`config.mk`:
```
export PLATFORM = asap7
export DESIGN_NAME = seq_detect_sched
export DESIGN_NICKNAME = d
export VERILOG_FILES = /design/src/rtl/seq_detect_sched.sv
export SDC_FILE = /design/constraint.sdc
export NUM_CORES = 1
export LEC_CHECK = 0
export ABC_CLOCK_PERIOD_IN_PS = 570
export BUFFER_PORTS_ARGS = -buffer_cell BUFx2_ASAP7_75t_R
export CORE_UTILIZATION = 46
export CORNER = TC
export DETAILED_ROUTE_END_ITERATION = 12
export HOLD_SLACK_MARGIN = 2.0
export PLACE_DENSITY = 0.65
export SLEW_MARGIN = 20
export SYNTH_ARGS = -nofsm -noshare
export SYNTH_HDL_FRONTEND = slang
export SYNTH_SLANG_ARGS = --single-unit
```
`constraint.sdc`:
```
# times in ps, capacitances in fF
create_clock -name clk -period 570 [get_ports clk]
set_clock_uncertainty 10 [all_clocks]
set_input_delay 57 -clock clk [delete_from_list [all_inputs] [get_ports clk]]
set_output_delay 57 -clock clk [all_outputs]
set_load 2 [all_outputs]
```
`src/rtl/seq_detect_sched.sv`:
```
// ---------------------------------------------------------------------------
// seq_detect_sched
//   Time-shares one programmable serial pattern matcher across NUM_CH bit
//   lanes. A round-robin arbiter grants at most one valid lane per cycle. The
//   granted bit is shifted into that lane's private history register, and the
//   shared comparator checks the new history against the configured pattern.
//   A match is reported one cycle later, tagged with the lane ID.
//   The reset configuration (pattern 2'b11, length 2) is the classic "11"
//   detector.
//
// Ports
//   clk, reset        clock, asynchronous active-high reset
//   enable            run request; low returns the engine to IDLE
//   cfg_load          latch cfg_pattern / cfg_len (honoured in IDLE only)
//   cfg_pattern       pattern, bit cfg_len-1 oldest, bit 0 newest
//   cfg_len           pattern length (0 -> 1, >PAT_W -> PAT_W)
//   in_valid, in_bit  per-lane valid and data bit
//   in_ready          one-hot grant (combinational)
//   match_valid       registered match pulse
//   match_ch          lane that produced the match
//   busy              high while in ARM or RUN
//   cnt_sel, cnt_clr  match-counter read select / clear-all
//   cnt_data          match count of lane cnt_sel
//
// Build option
//   MATCH_CNT_EN      when defined, adds per-lane saturating 8-bit match
//                     counters. When undefined, cnt_data is tied to 0.
// ---------------------------------------------------------------------------
module seq_detect_sched #(
  parameter  int NUM_CH = 4,
  parameter  int PAT_W  = 8,
  localparam int CH_W   = $clog2(NUM_CH)
) (
  input  logic              clk,
  input  logic              reset,
  input  logic              enable,
  input  logic              cfg_load,
  input  logic [PAT_W-1:0]  cfg_pattern,
  input  logic [3:0]        cfg_len,
  input  logic [NUM_CH-1:0] in_valid,
  input  logic [NUM_CH-1:0] in_bit,
  output logic [NUM_CH-1:0] in_ready,
  output logic              match_valid,
  output logic [CH_W-1:0]   match_ch,
  output logic              busy,
  input  logic [CH_W-1:0]   cnt_sel,
  input  logic              cnt_clr,
  output logic [7:0]        cnt_data
);

  localparam int                FILL_W   = $clog2(PAT_W + 1);
  localparam logic [FILL_W-1:0] FILL_MAX = FILL_W'(PAT_W);

  typedef enum logic [1:0] {
    IDLE,
    ARM,
    RUN
  } state_t;

  state_t             state_q, state_d;
  logic [PAT_W-1:0]   pat_q, pat_d;
  logic [FILL_W-1:0]  len_q, len_d;
  logic [CH_W-1:0]    rr_q, rr_d;
  logic [PAT_W-1:0]   hist_q [NUM_CH];
  logic [PAT_W-1:0]   hist_d [NUM_CH];
  logic [FILL_W-1:0]  fill_q [NUM_CH];
  logic [FILL_W-1:0]  fill_d [NUM_CH];
  logic               match_valid_q, match_valid_d;
  logic [CH_W-1:0]    match_ch_q, match_ch_d;
  logic               busy_q, busy_d;

  // Round-robin arbitration: first valid lane at or above the pointer, with wrap.
  logic               grant_any;
  logic [CH_W-1:0]    grant_idx;

  always_comb begin
    int unsigned idx;
    idx       = 0;
    grant_any = 1'b0;
    grant_idx = '0;
    in_ready  = '0;
    if (state_q == RUN) begin
      for (int unsigned i = 0; i < NUM_CH; i++) begin
        idx = (32'(rr_q) + i) % NUM_CH;
        if (!grant_any && in_valid[idx]) begin
          grant_any = 1'b1;
          grant_idx = CH_W'(idx);
        end
      end
      if (grant_any) begin
        in_ready[grant_idx] = 1'b1;
      end
    end
  end

  // Shared comparator, evaluated on the post-shift history of the granted lane.
  logic [PAT_W-1:0]   hist_new;
  logic [FILL_W-1:0]  fill_new;
  logic [PAT_W-1:0]   len_mask;
  logic               match_hit;

  always_comb begin
    hist_new = {hist_q[grant_idx][PAT_W-2:0], in_bit[grant_idx]};
    fill_new = (fill_q[grant_idx] == FILL_MAX) ? FILL_MAX
                                               : fill_q[grant_idx] + FILL_W'(1);
    len_mask = '0;
    for (int unsigned b = 0; b < PAT_W; b++) begin
      len_mask[b] = (b < 32'(len_q));
    end
    match_hit = (fill_new >= len_q) && (((hist_new ^ pat_q) & len_mask) == '0);
  end

  // Length clamp for cfg_load.
  logic [31:0]        cfg_len_u;
  logic [FILL_W-1:0]  cfg_len_clamped;

  assign cfg_len_u = 32'(cfg_len);

  always_comb begin
    if (cfg_len_u == 32'd0) begin
      cfg_len_clamped = FILL_W'(1);
    end else if (cfg_len_u > PAT_W) begin
      cfg_len_clamped = FILL_MAX;
    end else begin
      cfg_len_clamped = FILL_W'(cfg_len_u);
    end
  end

  // Next-state logic for the controller and all lane state.
  always_comb begin
    state_d       = state_q;
    pat_d         = pat_q;
    len_d         = len_q;
    rr_d          = rr_q;
    hist_d        = hist_q;
    fill_d        = fill_q;
    match_valid_d = 1'b0;
    match_ch_d    = match_ch_q;

    case (state_q)
      IDLE: begin
        if (cfg_load) begin
          pat_d = cfg_pattern;
          len_d = cfg_len_clamped;
        end
        if (enable) begin
          state_d = ARM;
        end
      end
      ARM: begin
        for (int unsigned ch = 0; ch < NUM_CH; ch++) begin
          hist_d[ch] = '0;
          fill_d[ch] = '0;
        end
        state_d = enable ? RUN : IDLE;
      end
      RUN: begin
        // A grant issued in the cycle enable drops still completes.
        if (grant_any) begin
          hist_d[grant_idx] = hist_new;
          fill_d[grant_idx] = fill_new;
          rr_d              = CH_W'((32'(grant_idx) + 32'd1) % NUM_CH);
          if (match_hit) begin
            match_valid_d = 1'b1;
            match_ch_d    = grant_idx;
          end
        end
        if (!enable) begin
          state_d = IDLE;
        end
      end
      default: begin
        state_d = IDLE;
      end
    endcase

    busy_d = (state_d != IDLE);
  end

  always_ff @(posedge clk or posedge reset) begin
    if (reset) begin
      state_q       <= IDLE;
      pat_q         <= PAT_W'(3);
      len_q         <= FILL_W'(2);
      rr_q          <= '0;
      match_valid_q <= 1'b0;
      match_ch_q    <= '0;
      busy_q        <= 1'b0;
      for (int unsigned ch = 0; ch < NUM_CH; ch++) begin
        hist_q[ch] <= '0;
        fill_q[ch] <= '0;
      end
    end else begin
      state_q       <= state_d;
      pat_q         <= pat_d;
      len_q         <= len_d;
      rr_q          <= rr_d;
      match_valid_q <= match_valid_d;
      match_ch_q    <= match_ch_d;
      busy_q        <= busy_d;
      for (int unsigned ch = 0; ch < NUM_CH; ch++) begin
        hist_q[ch] <= hist_d[ch];
        fill_q[ch] <= fill_d[ch];
      end
    end
  end

  assign match_valid = match_valid_q;
  assign match_ch    = match_ch_q;
  assign busy        = busy_q;

`ifdef MATCH_CNT_EN
  logic [7:0] cnt_q [NUM_CH];
  logic [7:0] cnt_d [NUM_CH];

  // Clear has priority over an increment in the same cycle.
  always_comb begin
    cnt_d = cnt_q;
    if (cnt_clr) begin
      for (int unsigned ch = 0; ch < NUM_CH; ch++) begin
        cnt_d[ch] = '0;
      end
    end else if (match_valid_d && (cnt_q[grant_idx] != 8'hFF)) begin
      cnt_d[grant_idx] = cnt_q[grant_idx] + 8'd1;
    end
  end

  always_ff @(posedge clk or posedge reset) begin
    if (reset) begin
      for (int unsigned ch = 0; ch < NUM_CH; ch++) begin
        cnt_q[ch] <= '0;
      end
    end else begin
      for (int unsigned ch = 0; ch < NUM_CH; ch++) begin
        cnt_q[ch] <= cnt_d[ch];
      end
    end
  end

  assign cnt_data = (32'(cnt_sel) < NUM_CH) ? cnt_q[cnt_sel] : '0;
`else
  logic unused_cnt;
  assign unused_cnt = ^{cnt_sel, cnt_clr};
  assign cnt_data   = '0;
`endif

endmodule
```
== Yosys cells after proc, flatten, opt, wreduce, memory -nomap -nowiden ==
Index checks and enable logic that the tools add are counted.

* Bits in registers: 68
* Input bits: 27
* Output and inout port bits: 16

* Add/subtract/negate cells: 5
* $lt $le $gt $ge: 19
* Equal/unequal tests: 4
* Multiplexer cells: 55
* Bitwise operators: 3
* Reductions and logical operators: 18

{| class="wikitable"
|+ Operator list
! kind !! number
|-
| 32-bit case mux with 2 select lines || 1
|-
| 32-bit bitwise mux || 1
|-
| 32-bit logical NOT || 1
|-
| 32-bit two-way mux || 1
|-
| 4-bit two-way mux || 8
|-
| 16-bit case mux with 2 select lines || 1
|-
| 2-bit by 3-bit < comparator with 1-bit output (second input constant) || 6
|-
| 1-bit two-way mux || 18
|-
| 2-bit two-way mux || 9
|-
| 8-bit binary-select mux with 2-bit select || 1
|-
| 16-bit bitwise mux || 1
|-
| 8-bit demux with 2-bit select || 1
|-
| 3-bit by 4-bit < comparator with 1-bit output (first input constant) || 4
|-
| 16-bit two-way mux || 1
|-
| 7-bit two-way mux || 2
|-
| 1-bit binary-select mux with 2-bit select || 5
|-
| 8-bit bitwise AND || 1
|-
| 4-bit binary-select mux with 2-bit select || 1
|-
| 4-bit demux with 2-bit select || 1
|-
| 8-bit logical NOT || 1
|-
| 1-bit by 4-bit < comparator with 1-bit output (first input constant) || 2
|-
| 2-bit by 4-bit < comparator with 1-bit output (first input constant) || 2
|-
| 8-bit two-way mux || 1
|-
| 8-bit XOR || 1
|-
| other kinds (21) || 33
|}

== Depth between registers and ports, before layout ==
Gate-level depths: netlist of run 1.

* Depth after elaboration: 28
* Depth in mapped cells: 14
* Mapped depth without buffers: 12

== Least setup slack after synthesis of run 1 ==
No wires, ideal clock.

* Kind: flip-flop to flip-flop
* Start point: register rr_q[1]
* End point: register match_ch_q[0], in the netlist match_ch[0]
* Arrival time: 455.7 ps
* Setup slack: 78.8 ps
* Stages on the path, launching flop included: 14
* Buffers on the path: 2
* Clock period less this slack: 491.2 ps
* Cells stage by stage: DFFASRHQNx1 -> BUFx6f -> AND2x4 -> AO21x2 -> AO221x1 -> BUFx3 -> OR4x1 -> OA211x2 -> OR3x1 -> XNOR2x1 -> AO221x1 -> OR3x1 -> OA21x2 -> AOI21x1

* Word-level cells in the longest chain between the ends: 26

{| class="wikitable"
|+ Ends and longest elaborated chain
! element !! RTL line !! text
|-
| from (decl) || 63 || <nowiki>logic [CH_W-1:0] rr_q, rr_d;</nowiki>
|-
| from (signal assigned) || 197 || <nowiki>rr_q <= rr_d;</nowiki>
|-
| 1-bit binary-select mux with 2-bit select || 85 || <nowiki>if (!grant_any && in_valid[idx]) begin</nowiki>
|-
| 1-bit two-way mux (implied by the code) || 85 ||
|-
| 1-bit two-way mux || 85 ||
|-
| 1-bit two-way mux || 82 || <nowiki>if (state_q == RUN) begin</nowiki>
|-
| 1-bit logical NOT || 85 ||
|-
| 1-bit logical AND || 85 ||
|-
| 1-bit two-way mux || 85 ||
|-
| 1-bit two-way mux || 82 ||
|-
| [... 9 more ...] || - ||
|-
| 2-bit NOT with 3-bit output (implied by the code) || 103, 104, 105 ||
|-
| 4-bit binary-select mux with 2-bit select / 8-bit binary-select mux with 2-bit select (equally long branches) || 104, 105, 103 ||
|-
| 4-bit two-way mux (implied by the code) / 7-bit two-way mux (equally long branches) (2 in series) || 104, 105, 103 ||
|-
| 4-bit by 1-bit adder with 4-bit output, or another cell as far along || 105 || <nowiki>: fill_q[grant_idx] + FILL_W'(1);</nowiki>
|-
| 4-bit two-way mux / 8-bit bitwise AND (equally long branches) || 104, 110 ||
|-
| 4-bit >= comparator / 8-bit logical NOT (equally long branches) || 110 || <nowiki>match_hit = (fill_new >= len_q) && (((hist_new ^ pat_q) & len_mask) == '0);</nowiki>
|-
| 1-bit logical AND || 110 ||
|-
| 3-bit AND reduction (no source line) || - ||
|-
| to (signal assigned) || 199 || <nowiki>match_ch_q <= match_ch_d;</nowiki>
|-
| to (decl) || 69 || <nowiki>logic [CH_W-1:0] match_ch_q, match_ch_d;</nowiki>
|}

Parallel ways exist; a longest one is shown, timed or not. The select of a mux whose other input is x is not followed.
A chain may end at the register's enable or synchronous reset.

== Worst setup path after layout of run 1 ==
Same ends and word-level chain as after synthesis.

==> impl_results.md, run 1 <==
- Clock tree from TritonCTS: done
- Total standard cell area after synthesis: 54.43 sq um
- Final setup violation count: 0
- Max Freq: 1855 MHz
- Area after DPL: 60.64 sq um
- Half-perimeter wire length after detailed placement: 821.4 um
- Most used routing layer: M2
- M2 GRT Util: 20.89%
- Period minus WS final: 539.0 ps
- Port buffer count: 31
- Antenna violation net count after detailed routing: 0
- Largest net degree at the start of global routing: 46
- Slack of the critical path: 31.01 ps
- Most frequent cells after synthesis: DFFASRHQNx1_ASAP7_75t_R, OR3x1_ASAP7_75t_R, OAI21x1_ASAP7_75t_R
- Peak supply drop: 3.235 mV
- Number of top-level design ports: 43
- CTS Root Buffer Type: BUFx4_ASAP7_75t_R
- Number of antenna diodes: 0
- Total clock buffers created by CTS: 9
- Setup repair after global routing missed its margin: false
- Placeable core region: 113.7 sq um
- Final net count: 494
- Final Power: 379.3 uW
- Headroom to the max-slew limit: 45.66%
- H-tree level count: 3
- Path class of the lowest-slack min-delay path: primary input to register
- Crit start category: register
- Final Hold Violating Endpoints: 0
- Fill cell total of the finished layout: 618
- Layout cell share with drive strength beyond 1: 29.03%
- GP Congestion: 0.5552
- Share of the clock period used by the worst path after layout: 94.56%
- Vias: 3886
- CP Capture Type: register
- Top-area cell type share of the netlist area: 44.58%
- Post-CTS clock slew at the launch and capture registers of the worst setup and hold paths: 21 ps
- Fraction of M4 tracks used by global routing: 2.175%
- Worst-skew pair later-pin latency: 62 ps
- WS Path Type: register to register
- GRT Resource Usage Total: 8.411%
- Number of slew-limit violations in the final report: 0
- Std cell rows: 39
- Length of the first detailed-routing pass in iterations: 4
- Die Height: 12.88 um
- Residual overflow from global routing: 0
- Pwr dens: 6032 nW/um^2
- Cell variety after synth: 39
- Static Leak: 43.44 nW
- Part of the Yosys area used for sequential elements: 44.58%
- Layout Utilization: 55.29%
- DRC violation total after the first TritonRoute iteration: 130
- Library cell with the highest instance count after synthesis: DFFASRHQNx1_ASAP7_75t_R
- Cell type contributing the most total cell area after synthesis: DFFASRHQNx1_ASAP7_75t_R
- Synth Instances: 369
- Final non-filler cell area: 62.88 sq um
- Yosys warns: 1
- Synthesis-stage register bit count: 64
- Worst endpoint data arrival time: 575 ps
- Max capacitance violation total: 0
- Max Fanout on Critical Path: 8
- Run status: completed
- # DRC: 0
- P&R area growth vs syn: 15.54%
- Initial cell density of the core: 47.86%
- Worst setup slack after placement: 32.32 ps
- Mapped Avg Cell Area: 0.1475 sq um
- Total Routed Length: 1105 um
- M3 usage: 15.55%
- Cell count of the worst hold path: 2
- Number of global-route vias before repair: 3513
- Worst-case reg-to-reg path depth: 11
- Routed wire length per instance: 2.009 um
- Async SR Flop Fraction: 100.0%
- Largest buffer count on any clock path: 2
- Transition time at the pin with the least slew margin: 173.9 ps
- Clock Sink Count: 64
- Routed vias/inst: 7.065
- Total negative slack: 0 ps
- Die X-Extent: 12.88 um
- First-pass GRT wire length: 1756 um
- Top cells by area in the synthesized netlist: DFFASRHQNx1_ASAP7_75t_R, OAI21x1_ASAP7_75t_R, OR3x1_ASAP7_75t_R
- Primary FF master, synth: DFFASRHQNx1_ASAP7_75t_R
- Die footprint: 165.8 sq um
- Worst EP required: 606 ps
-- cell type report --
type,instances,area (sq um),area share (%)
clock buffer,15,1.720,2.736
inverter,33,1.473,2.342
clock inverter,1,0.08748,0.1391
multi-input combinational,240,26.35,41.90
timing repair buffer,47,3.572,5.681
tie,72,3.149,5.008
sequential,64,24.26,38.58
tap,78,2.274,3.617
-- cells by family (layout without fill, tap and decap cells) --
kind of cell / count (synthesis) / after routing / synth area share (%)
compound gates: 128 / 128 / 28.77
flops: 64 / 64 / 44.58
simple gates: 104 / 104 / 17.25
xor+xnor: 8 / 8 / 2.384
buf+inv: 63 / 96 / 6.858
other cells: 2 / 72 / 0.1607
-- where the power goes --
part | leakage, nW | internal, mW | switching (mW)
registers | 9.80 | 0.115 | 0.0200
clock network | 2.23 | 0.0546 | 0.0463
logic | 31.4 | 0.0641 | 0.0794
-- worst max-delay path, cell delays in order, from the launching register on --
cell	delay (ps)
DFFASRHQNx1_ASAP7_75t_R	92
AND2x4_ASAP7_75t_R	38
AO21x2_ASAP7_75t_R	30
AO221x1_ASAP7_75t_R	42
OR3x1_ASAP7_75t_R	55
OA221x2_ASAP7_75t_R	55
OR3x1_ASAP7_75t_R	36
XNOR2x1_ASAP7_75t_R	39
AO221x1_ASAP7_75t_R	37
OR3x1_ASAP7_75t_R	41
OA21x2_ASAP7_75t_R	30
AOI21x1_ASAP7_75t_R	11
-- placed cells by master, fill, tap and decap left out, types with 3 or more instances in the layout --
cell type and count:
DFFASRHQNx1_ASAP7_75t_R 64, TIEHIx1_ASAP7_75t_R 64, OR3x1_ASAP7_75t_R 47, OAI21x1_ASAP7_75t_R 44, BUFx2_ASAP7_75t_R 40, INVx1_ASAP7_75t_R 31, OA21x2_ASAP7_75t_R 27, NAND2x1_ASAP7_75t_R 21
AO21x1_ASAP7_75t_R 12, AND2x2_ASAP7_75t_R 11, OA211x2_ASAP7_75t_R 10, BUFx3_ASAP7_75t_R 10, AND3x1_ASAP7_75t_R 9, BUFx4_ASAP7_75t_R 9, AO221x1_ASAP7_75t_R 8, TIELOx1_ASAP7_75t_R 8
AOI21x1_ASAP7_75t_R 6, OR4x1_ASAP7_75t_R 5, XOR2x2_ASAP7_75t_R 4, AO211x2_ASAP7_75t_R 3, NOR2x1_ASAP7_75t_R 3, AOI211x1_ASAP7_75t_R 3, OAI22x1_ASAP7_75t_R 3, OR2x2_ASAP7_75t_R 3
XNOR2x2_ASAP7_75t_R 3
-- flip-flops by register name, indices dropped and copies added, names as in the netlist --
signal,flops
hist_q,28
fill_q,16
pat_q,8
len_q,4
match_ch,2
rr_q,2
state_q,2
busy,1
match_valid,1
-- final timing paths --
kind                            slack, ps          end           start
max in group asynchronous             414    fill_q[5]           reset
worst max register to register         31  match_ch[0]         rr_q[1]
worst min register to register         45    hist_q[6]       hist_q[5]
worst min-delay path                    7     pat_q[7]  cfg_pattern[7]
worst max-delay path                   31  match_ch[0]         rr_q[1]
min in group asynchronous              22         busy           reset
-- per-stage QoR --
step	std cells	hold WS, ps
3_5_place_dp	528	48.38
3_3_place_gp	528	48.49
2_1_floorplan	439	46.38
5_1_grt	550	2.356
4_1_cts	545	4.751
6_report	550	6.734
-- metal layers --
metal	part of all wire [%]	wire [um]	up-vias
M5	3.0	33	0
M1	-	-	1425
M7	0	0	-
M6	0	0	0
M2	40	443	2193
M3	48	526	236
M4	9.1	101	32
-- timing repair --
item,4_1_cts,5_1_grt
endpoints found under the setup margin,0,0
gates resized for setup,0,0
setup buffers,0,0
hold endpoints to repair,1,5
hold buffers,1,5
Note: power is estimated with default switching activity, not from simulation.
==> run 2, diff against run 1 <==
Settings changed: CELL_PAD_IN_SITES_DETAIL_PLACEMENT set to 1, CELL_PAD_IN_SITES_GLOBAL_PLACEMENT set to 2, CORE_UTILIZATION 46 to 41, CTS_CLUSTER_DIAMETER set to 8, GPL_TIMING_DRIVEN set to 1, PLACE_DENSITY 0.65 to 0.8.
==> impl_results.md, run 2 (synthesis results as in run 1) <==
- Static Leak: 42.84 nW (was 43.44 nW)
- Worst-case reg-to-reg path depth: 11 (unchanged)
- Headroom to the max-slew limit: 29.77% (was 45.66%)
- H-tree level count: 3 (unchanged)
- Port buffer count: 31 (unchanged)
- Number of cells after detailed placement: 535 (was 528)
- Crit Reg-Reg Endpoint: match_ch[0] (unchanged)
- Multi-input gate area: 26.35 sq um (unchanged)
- Launching point of the worst reg2reg path: rr_q[1] (unchanged)
- Most used cell, CP: OR3x1_ASAP7_75t_R (unchanged)
- GP Congestion: 0.5434 (was 0.5552)
- Depth of the critical timing path with buffers and inverters included: 11 (unchanged)
- Total negative slack: 0 ps (unchanged)
- Number of top-level design ports: 43 (unchanged)
- DRC violation total after the first TritonRoute iteration: 128 (was 130)
- P&R area growth vs syn: 15.08% (was 15.54%)
- CP Capture Type: register (unchanged)
- Detail Route M4 WL: 78 um (was 101 um)
- Share of the clock period used by the worst path after layout: 92.87% (was 94.56%)
- Largest net degree at the start of global routing: 48 (was 46)
- Residual overflow from global routing: 0 (unchanged)
- Placeable core region: 129.8 sq um (was 113.7 sq um)
- Setup repair after global routing missed its margin: false (unchanged)
- CP Launch Point: rr_q[1] (unchanged)
- Area of all sequential standard cells: 24.26 sq um (unchanged)
- Peak supply drop: 1.953 mV (was 3.235 mV)
- Final net count: 492 (was 494)
- Routed vias/inst: 6.987 (was 7.065)
- Max capacitance violation total: 0 (unchanged)
- Pwr dens: 5927 nW/um^2 (was 6032 nW/um^2)
- CTS Root Buffer Type: BUFx4_ASAP7_75t_R (unchanged)
- WS Path Type: register to register (unchanged)
- Transition time at the pin with the least slew margin: 224.7 ps (was 173.9 ps)
- # hold bufs at CTS: 1 (unchanged)
- Number of flip-flops under the largest register name: 28 (unchanged)
- Layout cell share with drive strength beyond 1: 28.42% (was 29.03%)
- Run status: completed (unchanged)
- Largest buffer count on any clock path: 2 (unchanged)
- Final setup violation count: 0 (unchanged)
- Number of buffers and inverters on the critical path: 1 (was 0)
- Fill cell total of the finished layout: 854 (was 618)
- Slowest library cell on the worst path: DFFASRHQNx1_ASAP7_75t_R (unchanged)
- Top flop regs: hist_q x28, fill_q x16, pat_q x8 (unchanged)
- Post-CTS clock slew at the launch and capture registers of the worst setup and hold paths: 21 ps (about the same)
- Die X-Extent: 13.52 um (was 12.88 um)
- Period minus WS final: 529.3 ps (was 539.0 ps)
- Path class of the lowest-slack min-delay path: primary input to register (unchanged)
- Vias: 3857 (was 3886)
- Last element of the critical path: match_ch[0] (unchanged)
- Count of placed standard cells in the final layout, fillers left out: 552 (was 550)
- Routed wire length per instance: 2.187 um (was 2.009 um)
- M3 Routed Length: 589 um (was 526 um)
- M2 Routed Length: 505 um (was 443 um)
- Half-perimeter wire length after detailed placement: 903.9 um (was 821.4 um)
- Number of global-route vias before repair: 3641 (was 3513)
- Total clock buffers created by CTS: 9 (unchanged)
- Std cell rows: 42 (was 39)
- Final Hold Violating Endpoints: 0 (unchanged)
- Max Fanout on Critical Path: 8 (unchanged)
- Total Routed Length: 1207 um (was 1105 um)
- Leading cell types in the layout, fill and taps excluded: DFFASRHQNx1_ASAP7_75t_R, TIEHIx1_ASAP7_75t_R, OR3x1_ASAP7_75t_R, OAI21x1_ASAP7_75t_R, BUFx2_ASAP7_75t_R (unchanged)
- Resized cells post-CTS: 0 (unchanged)
- # DRC: 0 (unchanged)
- Number of antenna diodes: 0 (unchanged)
- Worst endpoint data arrival time: 562 ps (was 575 ps)
- First-pass GRT wire length: 1923 um (was 1756 um)
- Clock Sink Count: 64 (unchanged)
- Setup repair bufs after CTS: 0 (unchanged)
- GRT Resource Usage Total: 8.555% (was 8.411%)
- Crit start category: register (unchanged)
- Die footprint: 182.8 sq um (was 165.8 sq um)
- Cell-by-cell listing of the critical path: BUFx3, OA211x2, OA21x2, OR3x1, OA221x2, OR3x1, XNOR2x1, AO221x1, OR3x1, OA21x2, AOI21x1 (was AND2x4, AO21x2, AO221x1, OR3x1, OA221x2, OR3x1, XNOR2x1, AO221x1, OR3x1, OA21x2, AOI21x1)
- Die Height: 13.52 um (was 12.88 um)
- Antenna violation net count after detailed routing: 0 (unchanged)
- Largest Register: hist_q (unchanged)
- R2r setup slk: 41 ps (was 31 ps)
- Max Freq: 1889 MHz (was 1855 MHz)
- Clock tree from TritonCTS: done (unchanged)
- Dominant delay contributor by cell family on the critical path: compound AO/OA/AOI/OAI gates (unchanged)
- Delay of the slowest critical-path stage: 81 ps (was 92 ps)
- Worst EP required: 603 ps (was 606 ps)
- Number of slew-limit violations in the final report: 0 (unchanged)
- Initial cell density of the core: 41.92% (was 47.86%)
- Worst-skew pair later-pin latency: 62 ps (about the same)
- Length of the first detailed-routing pass in iterations: 4 (unchanged)
-- run 2: final cells by class --
class / count / area share (%)
well taps: 84 / 3.911
clock buffers: 14 / 2.421
inverters: 33 / 2.351
multi-input cells: 240 / 42.06
tie cells: 72 / 5.028
repair buffers: 45 / 5.493
flip-flops and latches: 64 / 38.73
-- run 2: worst min-delay path by stage --
stage	to	cells after the start	slack [ps]	start
after floorplan	hist_q[12]	1	46	hist_q[11]
after global placement	hist_q[17]	1	49	hist_q[16]
after detailed placement	hist_q[6]	1	49	hist_q[5]
after CTS	pat_q[4]	2	4	cfg_pattern[4]
after global routing	pat_q[4]	2	2	cfg_pattern[4]
final	pat_q[4]	2	7	cfg_pattern[4]
-- run 2: where the power goes --
group	total (mW)	leakage [nW]	internal, mW	switching, mW
Sequential	0.134	9.80	0.115	0.0187
Clock	0.0900	1.82	0.0465	0.0435
Combinational	0.148	31.2	0.0652	0.0823
Total	0.371	42.8	0.227	0.144
-- run 2: stage by stage --
stage	power (mW)	setup WS [ps]	util, %	hold WS, ps	area (sq um)
after floorplan	0.2626	78.82	-	46.38	57.49
after global placement	0.2815	42.69	46.91	48.62	60.90
after detailed placement	0.2834	39.68	46.91	49.39	60.90
after CTS	0.3731	42.46	48.14	4.015	62.49
after global routing	0.3872	28.83	48.25	2.006	62.64
final	0.3712	40.65	48.25	6.544	62.64
-- run 2: routing by layer --
layer  share of wire, %  GRT usage, %
M7                    0             0
M5                  2.8         2.909
M4                  6.5         1.899
M3                   49         16.10
M6                    0             0
M2                   42         21.20
==> run 3, diff against run 2 <==
Settings changed: ABC_AREA set to 1, CORE_MARGIN set to 1.2, PLACE_DENSITY 0.8 to 0.81.
==> impl_results.md, run 3 <==
- Leading cell types in the layout, fill and taps excluded: INVx1_ASAP7_75t_R, DFFASRHQNx1_ASAP7_75t_R, TIEHIx1_ASAP7_75t_R, OAI21x1_ASAP7_75t_R, NOR2x1_ASAP7_75t_R (was DFFASRHQNx1_ASAP7_75t_R, TIEHIx1_ASAP7_75t_R, OR3x1_ASAP7_75t_R, OAI21x1_ASAP7_75t_R, BUFx2_ASAP7_75t_R)
- Vias: 4863 (was 3857)
- Residual overflow from global routing: 0 (unchanged)
- Die Height: 15.17 um (was 13.52 um)
- Async SR Flop Fraction: 100.0% (unchanged)
- P&R area growth vs syn: 14.86% (was 15.08%)
- Die X-Extent: 15.17 um (was 13.52 um)
- Most frequent standard cell in the layout excluding fill and tap cells: INVx1_ASAP7_75t_R
- Total Routed Length: 1526 um (was 1207 um)
- Worst EP required: 605 ps (was 603 ps)
- Period minus WS final: 543.5 ps (was 529.3 ps)
- Crit start category: register (unchanged)
- Number of antenna diodes: 0 (unchanged)
- Part of the Yosys area used for sequential elements: 36.31% (was 44.58%)
- Total clock buffers created by CTS: 9 (unchanged)
- Worst hold slack after final layout: 6.728 ps (was 6.544 ps)
- CP Capture Type: register (unchanged)
- Port buffer count: 31 (unchanged)
- Half-perimeter wire length after detailed placement: 1128 um (was 903.9 um)
- Synth Instances: 501 (was 369)
- GRT Resource Usage Total: 8.245% (was 8.555%)
- Primary FF master, synth: DFFASRHQNx1_ASAP7_75t_R (unchanged)
- Placeable core region: 157.6 sq um (was 129.8 sq um)
- Worst endpoint data arrival time: 579 ps (was 562 ps)
- Setup repair after global routing missed its margin: false (unchanged)
- Cell variety after synth: 33 (was 39)
- Multi-input gate area: 35.01 sq um (was 26.35 sq um)
- Number of flip-flops under the largest register name: 28 (unchanged)
- Worst-skew pair later-pin latency: 64 ps (was 62 ps)
- Peak supply drop: 2.785 mV (was 1.953 mV)
- Share of the clock period used by the worst path after layout: 95.35% (was 92.87%)
- CTS Root Buffer Type: BUFx4_ASAP7_75t_R (unchanged)
- Number of top-level design ports: 43 (unchanged)
- Final net count: 639 (was 492)
- Headroom to the max-slew limit: 44.44% (was 29.77%)
- Post-CTS clock slew at the launch and capture registers of the worst setup and hold paths: 20 ps (was 21 ps)
- Fill cell total of the finished layout: 1101 (was 854)
- GP Congestion: 0.5662 (was 0.5434)
- # DRC: 0 (unchanged)
- Largest net degree at the start of global routing: 48 (unchanged)
- Static Leak: 51.07 nW (was 42.84 nW)
- Library cell with the highest instance count after synthesis: INVx1_ASAP7_75t_R (was DFFASRHQNx1_ASAP7_75t_R)
- First-pass GRT wire length: 2403 um (was 1923 um)
- Number of global-route vias before repair: 4759 (was 3641)
- Max Fanout on Critical Path: 16 (was 8)
- Yosys warns: 1 (unchanged)
- Final setup violation count: 0 (unchanged)
- Layout cell share with drive strength beyond 1: 18.34% (was 28.42%)
- Cell type contributing the most total cell area after synthesis: DFFASRHQNx1_ASAP7_75t_R (unchanged)
- Total negative slack: 0 ps (unchanged)
- WS Path Type: register to register (unchanged)
- Mapped Avg Cell Area: 0.1334 sq um (was 0.1475 sq um)
- Routed wire length per instance: 2.155 um (was 2.187 um)
- Pwr dens: 7800 nW/um^2 (was 5927 nW/um^2)
- Length of the first detailed-routing pass in iterations: 4 (unchanged)
- Die footprint: 230.0 sq um (was 182.8 sq um)
- Std cell rows: 46 (was 42)
- Top cells by area in the synthesized netlist: DFFASRHQNx1_ASAP7_75t_R, OAI21x1_ASAP7_75t_R, AOI21x1_ASAP7_75t_R (was DFFASRHQNx1_ASAP7_75t_R, OAI21x1_ASAP7_75t_R, OR3x1_ASAP7_75t_R)
- Largest Register: hist_q (unchanged)
- Area of all sequential standard cells: 24.26 sq um (unchanged)
- Largest buffer count on any clock path: 2 (unchanged)
- Final Hold Violating Endpoints: 0 (unchanged)
- Run status: completed (unchanged)
- Synthesis-stage register bit count: 64 (unchanged)
- Most frequent cells after synthesis: INVx1_ASAP7_75t_R, DFFASRHQNx1_ASAP7_75t_R, OAI21x1_ASAP7_75t_R (was DFFASRHQNx1_ASAP7_75t_R, OR3x1_ASAP7_75t_R, OAI21x1_ASAP7_75t_R)
- Clock tree from TritonCTS: done (unchanged)
- Transition time at the pin with the least slew margin: 177.8 ps (was 224.7 ps)
- Path class of the lowest-slack min-delay path: primary input to register (unchanged)
- Total standard cell area after synthesis: 66.82 sq um (was 54.43 sq um)
- H-tree level count: 3 (unchanged)
- DRC violation total after the first TritonRoute iteration: 100 (was 128)
- Clock Sink Count: 64 (unchanged)
- Routed vias/inst: 6.869 (was 6.987)
- Initial cell density of the core: 42.40% (was 41.92%)
- Antenna violation net count after detailed routing: 0 (unchanged)
- Max Freq: 1840 MHz (was 1889 MHz)
- Top flop regs: hist_q x28, fill_q x16, pat_q x8 (unchanged)
- Max capacitance violation total: 0 (unchanged)
- Top-area cell type share of the netlist area: 36.31% (was 44.58%)
- Number of slew-limit violations in the final report: 0 (unchanged)
run 3: cell type report:
type / count / area share (%)
clock buffer: 14 / 2.280
clock inverter: 1 / 0.1140
inverter: 93 / 5.433
multi-input combinational: 307 / 45.61
sequential: 64 / 31.61
tap: 92 / 3.495
tie: 72 / 4.103
timing repair buffer: 65 / 7.352
run 3: layer usage:
| layer | part of all wire [%] | track usage, % | wire, um |
|---|---|---|---|
| M7 | 0 | 0 | 0 |
| M6 | 0 | 0 | 0 |
| M5 | 1.6 | 1.433 | 24 |
| M4 | 7.3 | 2.354 | 112 |
| M3 | 53 | 17.97 | 813 |
| M2 | 38 | 18.02 | 576 |
run 3: path summary, 6_finish.rpt:
kind	start	endpoint	slack, ps	cells past startpoint
min in group asynchronous	reset	len_q[0]	16	3
max in group asynchronous	reset	hist_q[8]	412	4
min reg2reg	hist_q[24]	hist_q[24]	49	1
max reg2reg	rr_q[0]	match_ch[1]	27	20
max	rr_q[0]	match_ch[1]	27	20
min	in_bit[3]	hist_q[0]	7	2
run 3: cells by family (layout without fill, tap and decap cells):
group,Yosys count,count (layout),synth area share (%)
compound gates,159,159,27.54
simple gates,142,142,23.35
buf+inv,128,173,11.17
flops,64,64,36.31
xor+xnor,6,6,1.506
other cells,2,72,0.1309
run 3: worst max-delay path: stages (launching register included):
cell and delay [ps]:
DFFASRHQNx1_ASAP7_75t_R 62, BUFx6f_ASAP7_75t_R 31, INVx4_ASAP7_75t_R 23, NAND2x1_ASAP7_75t_R 18, NAND2x1_ASAP7_75t_R 15, NOR2x1_ASAP7_75t_R 20, NAND2x1_ASAP7_75t_R 25, NOR2x1_ASAP7_75t_R 19
OAI21x1_ASAP7_75t_R 27, BUFx3_ASAP7_75t_R 27, BUFx4_ASAP7_75t_R 42, NOR3x1_ASAP7_75t_R 26, OAI21x1_ASAP7_75t_R 29, NAND3x1_ASAP7_75t_R 15, AOI21x1_ASAP7_75t_R 20, INVx1_ASAP7_75t_R 13
NAND2x1_ASAP7_75t_R 16, NOR2x1_ASAP7_75t_R 14, NAND3x1_ASAP7_75t_R 25, OAI21x1_ASAP7_75t_R 20, NAND2x2_ASAP7_75t_R 15
run 3: timing repair:
action,4_1_cts,5_1_grt
gates resized for setup,0,2
hold buffers,12,0
setup buffers,0,7
hold endpoints to repair,26,0
setup endpoints to repair,0,3
run 3: stage by stage:
step / std cells / setup slack (ps) / total power [mW] / util, % / instance area (sq um)
after detailed placement: 672 / 9.663 / 0.4647 / 46.36 / 73.06
final: 708 / 26.50 / 0.5986 / 48.70 / 76.75
after CTS: 699 / 9.049 / 0.5714 / 48.08 / 75.77
after floorplan: 571 / 70.68 / 0.4361 / - / 69.88
after global routing: 708 / 2.475 / 0.6238 / 48.70 / 76.75
after global placement: 672 / 18.38 / 0.4606 / 46.36 / 73.06
run 3: power by group:
| group | switching (mW) | leakage (nW) | internal [mW] |
|---|---|---|---|
| Sequential | 0.0184 | 9.50 | 0.110 |
| Clock | 0.0490 | 2.34 | 0.0571 |
| Combinational | 0.243 | 39.2 | 0.121 |
